--- config.mk ---
export PLATFORM = ihp-sg13g2
export DESIGN_NAME = reg_file_mp
export DESIGN_NICKNAME = d
export VERILOG_FILES = /design/src/rtl/reg_file_mp.sv
export SDC_FILE = /design/constraint.sdc
export NUM_CORES = 2
export LEC_CHECK = 0
export BUFFER_PORTS_ARGS = -buffer_cell sg13g2_buf_1
export CAP_MARGIN = 10
export CORE_ASPECT_RATIO = 1.1
export CORE_MARGIN = 17
export CORE_UTILIZATION = 55
export DETAILED_ROUTE_END_ITERATION = 16
export GPL_ROUTABILITY_DRIVEN = 1
export PLACE_DENSITY = 0.86
export REMOVE_ABC_BUFFERS = 1
export SKIP_CTS_REPAIR_TIMING = 1
export SYNTH_ARGS = -nofsm -noshare
export SYNTH_HDL_FRONTEND = slang
export SYNTH_SLANG_ARGS = --single-unit
--- constraint.sdc ---
create_clock -name clk -period 43.1 [get_ports clk]
set_input_delay 4.31 -clock clk [delete_from_list [all_inputs] [get_ports clk]]
set_output_delay 4.31 -clock clk [all_outputs]
set_load 0.05 [all_outputs]
--- src/rtl/reg_file_mp.sv ---
// reg_file_mp: LEGv8 multi-read-port register file with XZR, async reset and a sequential clear engine.
// Define REG_FILE_BYPASS_EN to forward same-edge write data to matching read ports.
module reg_file_mp #(
    parameter int DATA_W   = 64,
    parameter int ADDR_W   = 5,
    parameter int NUM_RD   = 2,
    parameter int ZERO_REG = 31
) (
    input  logic                     clk,
    input  logic                     reset,
    input  logic                     reg_write,
    input  logic [ADDR_W-1:0]        wn,
    input  logic [DATA_W-1:0]        wd,
    input  logic [NUM_RD*ADDR_W-1:0] rn,
    output logic [NUM_RD*DATA_W-1:0] rd,
    input  logic                     clear_req,
    output logic                     busy
);
    localparam int                DEPTH    = 2**ADDR_W;
    localparam bit                ZERO_EN  = (ZERO_REG >= 0);
    localparam logic [ADDR_W-1:0] ZERO_IDX = ZERO_EN ? ADDR_W'(ZERO_REG) : '0;
    localparam logic [ADDR_W-1:0] LAST_IDX = ADDR_W'(DEPTH - 1);
`ifdef REG_FILE_BYPASS_EN
    localparam bit                BYPASS   = 1'b1;
`else
    localparam bit                BYPASS   = 1'b0;
`endif

    typedef enum logic [0:0] {
        ST_IDLE  = 1'b0,
        ST_CLEAR = 1'b1
    } state_t;

    state_t                   state_q, state_d;
    logic [ADDR_W-1:0]        cnt_q, cnt_d;
    logic [DATA_W-1:0]        mem_q [DEPTH];
    logic [NUM_RD*DATA_W-1:0] rd_q, rd_d;
    logic                     busy_s;
    logic                     we_s;

    function automatic logic is_zero(input logic [ADDR_W-1:0] addr);
        return ZERO_EN && (addr == ZERO_IDX);
    endfunction

    // State register: clear-engine state and entry counter.
    always_ff @(posedge clk or posedge reset) begin
        if (reset) begin
            state_q <= ST_IDLE;
            cnt_q   <= '0;
        end else begin
            state_q <= state_d;
            cnt_q   <= cnt_d;
        end
    end

    // Next-state logic: clear walks entries 0..DEPTH-1, requests during a clear are dropped.
    always_comb begin
        state_d = state_q;
        cnt_d   = cnt_q;
        case (state_q)
            ST_IDLE: begin
                if (clear_req) begin
                    state_d = ST_CLEAR;
                    cnt_d   = '0;
                end else begin
                    state_d = ST_IDLE;
                end
            end
            ST_CLEAR: begin
                if (cnt_q == LAST_IDX) begin
                    state_d = ST_IDLE;
                    cnt_d   = '0;
                end else begin
                    cnt_d   = cnt_q + ADDR_W'(1);
                end
            end
            default: begin
                state_d = ST_IDLE;
                cnt_d   = '0;
            end
        endcase
    end

    // Output logic: busy flag and qualified write enable.
    always_comb begin
        busy_s = (state_q == ST_CLEAR);
        we_s   = reg_write && !busy_s && !is_zero(wn);
    end

    // Storage array: clear engine has priority, normal writes are locked out while busy.
    always_ff @(posedge clk or posedge reset) begin
        if (reset) begin
            for (int k = 0; k < DEPTH; k++) begin
                mem_q[k] <= '0;
            end
        end else if (busy_s) begin
            mem_q[cnt_q] <= '0;
        end else if (we_s) begin
            mem_q[wn] <= wd;
        end
    end

    // Read-port next values: zero while busy or on XZR, optional same-edge forwarding.
    always_comb begin
        rd_d = '0;
        for (int i = 0; i < NUM_RD; i++) begin
            if (busy_s || is_zero(rn[i*ADDR_W +: ADDR_W])) begin
                rd_d[i*DATA_W +: DATA_W] = '0;
            end else if (BYPASS && we_s && (wn == rn[i*ADDR_W +: ADDR_W])) begin
                rd_d[i*DATA_W +: DATA_W] = wd;
            end else begin
                rd_d[i*DATA_W +: DATA_W] = mem_q[rn[i*ADDR_W +: ADDR_W]];
            end
        end
    end

    // Registered read data.
    always_ff @(posedge clk or posedge reset) begin
        if (reset) begin
            rd_q <= '0;
        end else begin
            rd_q <= rd_d;
        end
    end

    assign rd   = rd_q;
    assign busy = busy_s;

endmodule

==> impl_metrics.json <==
{
  "violations": "fanout limit",
  "status": "finished, violations left",
  "syn_area_sq_um": 217400,
  "wl_per_cell_microns": 50.85,
  "numCtsBuffers": 354,
  "dr.max_layer_used": "Metal5",
  "cp.arrival_ns": 8.49,
  "antenna_left": 0,
  "holdWs_ns": 0.2904,
  "power.density_nw_per_um2": 24.75,
  "die-area_sq_um": 439200,
  "worst_pin_slew_ns": 1.402,
  "crit_type": "in -> reg",
  "place_ws_ns": 34.59,
  "fin_crit_sh_pct": 18.93,
  "power_mw": 5.732,
  "cts_tree": "built",
  "grt_max_degree": 17,
  "die_h_microns": 693.4,
  "grt_pass1_wl_microns": 822000,
  "cp.required_ns": 43.44,
  "initial_utilization_pct": 55.49,
  "row_count": 173,
  "fin_skew_ns": 0.01682,
  "leakagePower_nw": 11900,
  "place.port_buffers": 211,
  "drtIter0Drc": 10760,
  "drt_pass1_iterations": 6,
  "cts.sinks": 2182,
  "n_tap_cell": 0,
  "endpoint_kind": "register",
  "layout_setup_ws_ns": 34.94,
  "metal3_length_microns": 228600,
  "synth_cells": 10150,
  "setup_violations": 0,
  "fin_nets": 11340,
  "synth-seq-cells": 2182,
  "area_delta_synth_final_pct": 6.539,
  "critPathLaunchType": "input pin",
  "slew_headroom_pct": 44.10,
  "ir_drop_mv": 0.5489,
  "place_congestion": 0.5343,
  "dr_total_vias": 97690,
  "tns_ns": 0,
  "drive_gt1_share_pct": 4.167,
  "ys_warn_count": 1,
  "dieWidth_microns": 633.4,
  "ys_seq_area_share_pct": 49.17,
  "worst-path-max-fanout": 8,
  "cts_root_buffer": "buf_16",
  "track_usage_pct": 16.14,
  "design.core.area_sq_um": 391700,
  "maxSlewViolCount": 0,
  "clk_latency_ns": 0.47,
  "fillers": 17320,
  "synth_ff_type": "dfrbpq_1",
  "syn_avg_cell_area_sq_um": 21.42,
  "fin_crit_ns": 8.159,
  "cap_violations": 0,
  "grt_antenna_before_repair": 10,
  "grt_pass1_vias": 92250,
  "clk_pin_slew_ns": 0.02,
  "fmax_mhz": 122.6,
  "wl_metal4_microns": 85090,
  "wl_metal2_microns": 258000,
  "yosysUniqueCellTypes": 34,
  "overflow": 0,
  "hold_violations": 0,
  "hold_path_class": "reg -> reg",
  "drc": 0,
  "cts_buffer_depth": 4,
  "num_io_pins": 212,
  "rsz0062_at_grt": "false",
  "hpwlAfterDp_microns": 415500,
  "routed_wl_microns": 575100,
  "drv_fanout": 1,
  "h-tree-depth": 6,
  "via_per_inst": 8.637
}
## flip-flops by register name (all words and copies together), names as in the netlist
name / cells
busy: 1
cnt_q: 5
rd: 128
mem_q: 2048
## through the flow
stage,utilization (%),instances,cell area (sq um)
2_1_floorplan,-,8960,199300
3_3_place_gp,54.47,10900,213400
3_5_place_dp,54.47,10900,213400
4_1_cts,59.11,11300,231600
5_1_grt,59.12,11310,231600
6_report,59.12,11310,231600
## worst paths after layout
check | depth (start not counted) | slack [ns] | start | endpoint
hold reg to reg | 1 | 0.29 | mem_q[51] | mem_q[51]
min in group asynchronous | 2 | 4.19 | reset | mem_q[396]
max in group asynchronous | 14 | 35.96 | reset | mem_q[245]
hold / removal | 1 | 0.29 | mem_q[51] | mem_q[51]
setup reg to reg | 11 | 39.78 | busy | mem_q[1020]
setup / recovery | 16 | 34.94 | rn[2] | rd[7]
## report_power, final
part           internal (mW)  switching (mW)
clock network           1.35           0.668
registers               2.99           0.104
logic                  0.267           0.342
## cells by family after synthesis
| logic type | synth area share [%] |
|---|---|
| muxes | 21.54 |
| and+or+nand+nor | 9.299 |
| DFF | 49.17 |
| buffers and inverters | 8.823 |
| AOI/OAI and AO/OA | 11.16 |
## per-layer routing
layer	up-vias	GRT usage, %
Metal3	8629	22.87
Metal2	47670	39.02
Metal5	-	0.1963
Metal4	301	4.215
Metal1	41090	-
## worst max-delay path: stages
cell,delay (ns)
buf_1,0.25
buf_1,0.31
buf_1,0.31
buf_1,0.33
buf_1,0.23
buf_1,0.28
buf_1,0.28
buf_1,0.27
buf_1,0.27
buf_1,0.29
buf_1,0.31
buf_1,0.39
mux4_1,0.33
mux2_1,0.12
a22oi_1,0.10
nand2_1,0.08
## Yosys cell counts, types with 3 or more instances
| cell type | n | share of area (%) |
|---|---|---|
| a21o_2 | 3 | 0.020 |
| or2_1 | 4 | 0.017 |
| nand2b_1 | 11 | 0.046 |
| and3_1 | 5 | 0.029 |
| nor3_2 | 3 | 0.023 |
| nand2_2 | 20 | 0.10 |
| buf_2 | 425 | 1.8 |
| nor2_1 | 1002 | 3.3 |
| mux4_1 | 888 | 16 |
| dfrbpq_1 | 2182 | 49 |
| nand4_1 | 8 | 0.040 |
| and3_2 | 14 | 0.082 |
| a21o_1 | 769 | 4.5 |
| buf_8 | 211 | 2.3 |
| nor2b_1 | 72 | 0.30 |
| nand3_1 | 25 | 0.10 |
| o21ai_1 | 1289 | 5.4 |
| nor2b_2 | 5 | 0.029 |
| nor2_2 | 9 | 0.045 |
| buf_4 | 330 | 2.2 |
| and2_2 | 3 | 0.015 |
| buf_16 | 75 | 1.6 |
| a21oi_2 | 11 | 0.073 |
| and2_1 | 10 | 0.042 |
| mux2_1 | 716 | 6.0 |
| a22oi_1 | 238 | 1.2 |
| inv_1 | 196 | 0.49 |
| nor4_1 | 85 | 0.43 |
| buf_1 | 149 | 0.50 |
| nand2_1 | 1382 | 4.6 |
| and4_1 | 5 | 0.033 |
## layout by cell type (no fill, tap or decap), types with 9 or more instances in the layout
| cell | Yosys | routed |
|---|---|---|
| a21oi_2 | 11 | 11 |
| inv_1 | 196 | 196 |
| nor2_2 | 9 | 9 |
| nand2_2 | 20 | 20 |
| a22oi_1 | 238 | 238 |
| and3_2 | 14 | 14 |
| o21ai_1 | 1289 | 1289 |
| nor4_1 | 85 | 85 |
| buf_16 | 75 | 401 |
| nand2_1 | 1382 | 1382 |
| mux4_1 | 888 | 888 |
| nor2_1 | 1002 | 1002 |
| a21o_1 | 769 | 769 |
| and2_1 | 10 | 10 |
| dfrbpq_1 | 2182 | 2182 |
| nand3_1 | 25 | 25 |
| mux2_1 | 716 | 716 |
| buf_1 | 149 | 1940 |
| nor2b_1 | 72 | 72 |
| nand2b_1 | 11 | 11 |
## area by class of cell
class	instances	area [sq um]	share of cell area (%)
diodes	8	43.55	0.01880
multi-input cells	6581	91310	39.43
clock buffers	401	18190	7.854
flip-flops and latches	2182	106900	46.15
inverters	197	1074	0.4638
clock inverters	1	7.258	0.003134
repair buffers	1940	14080	6.079
No activity file was read; power rests on OpenSTA's default activity.
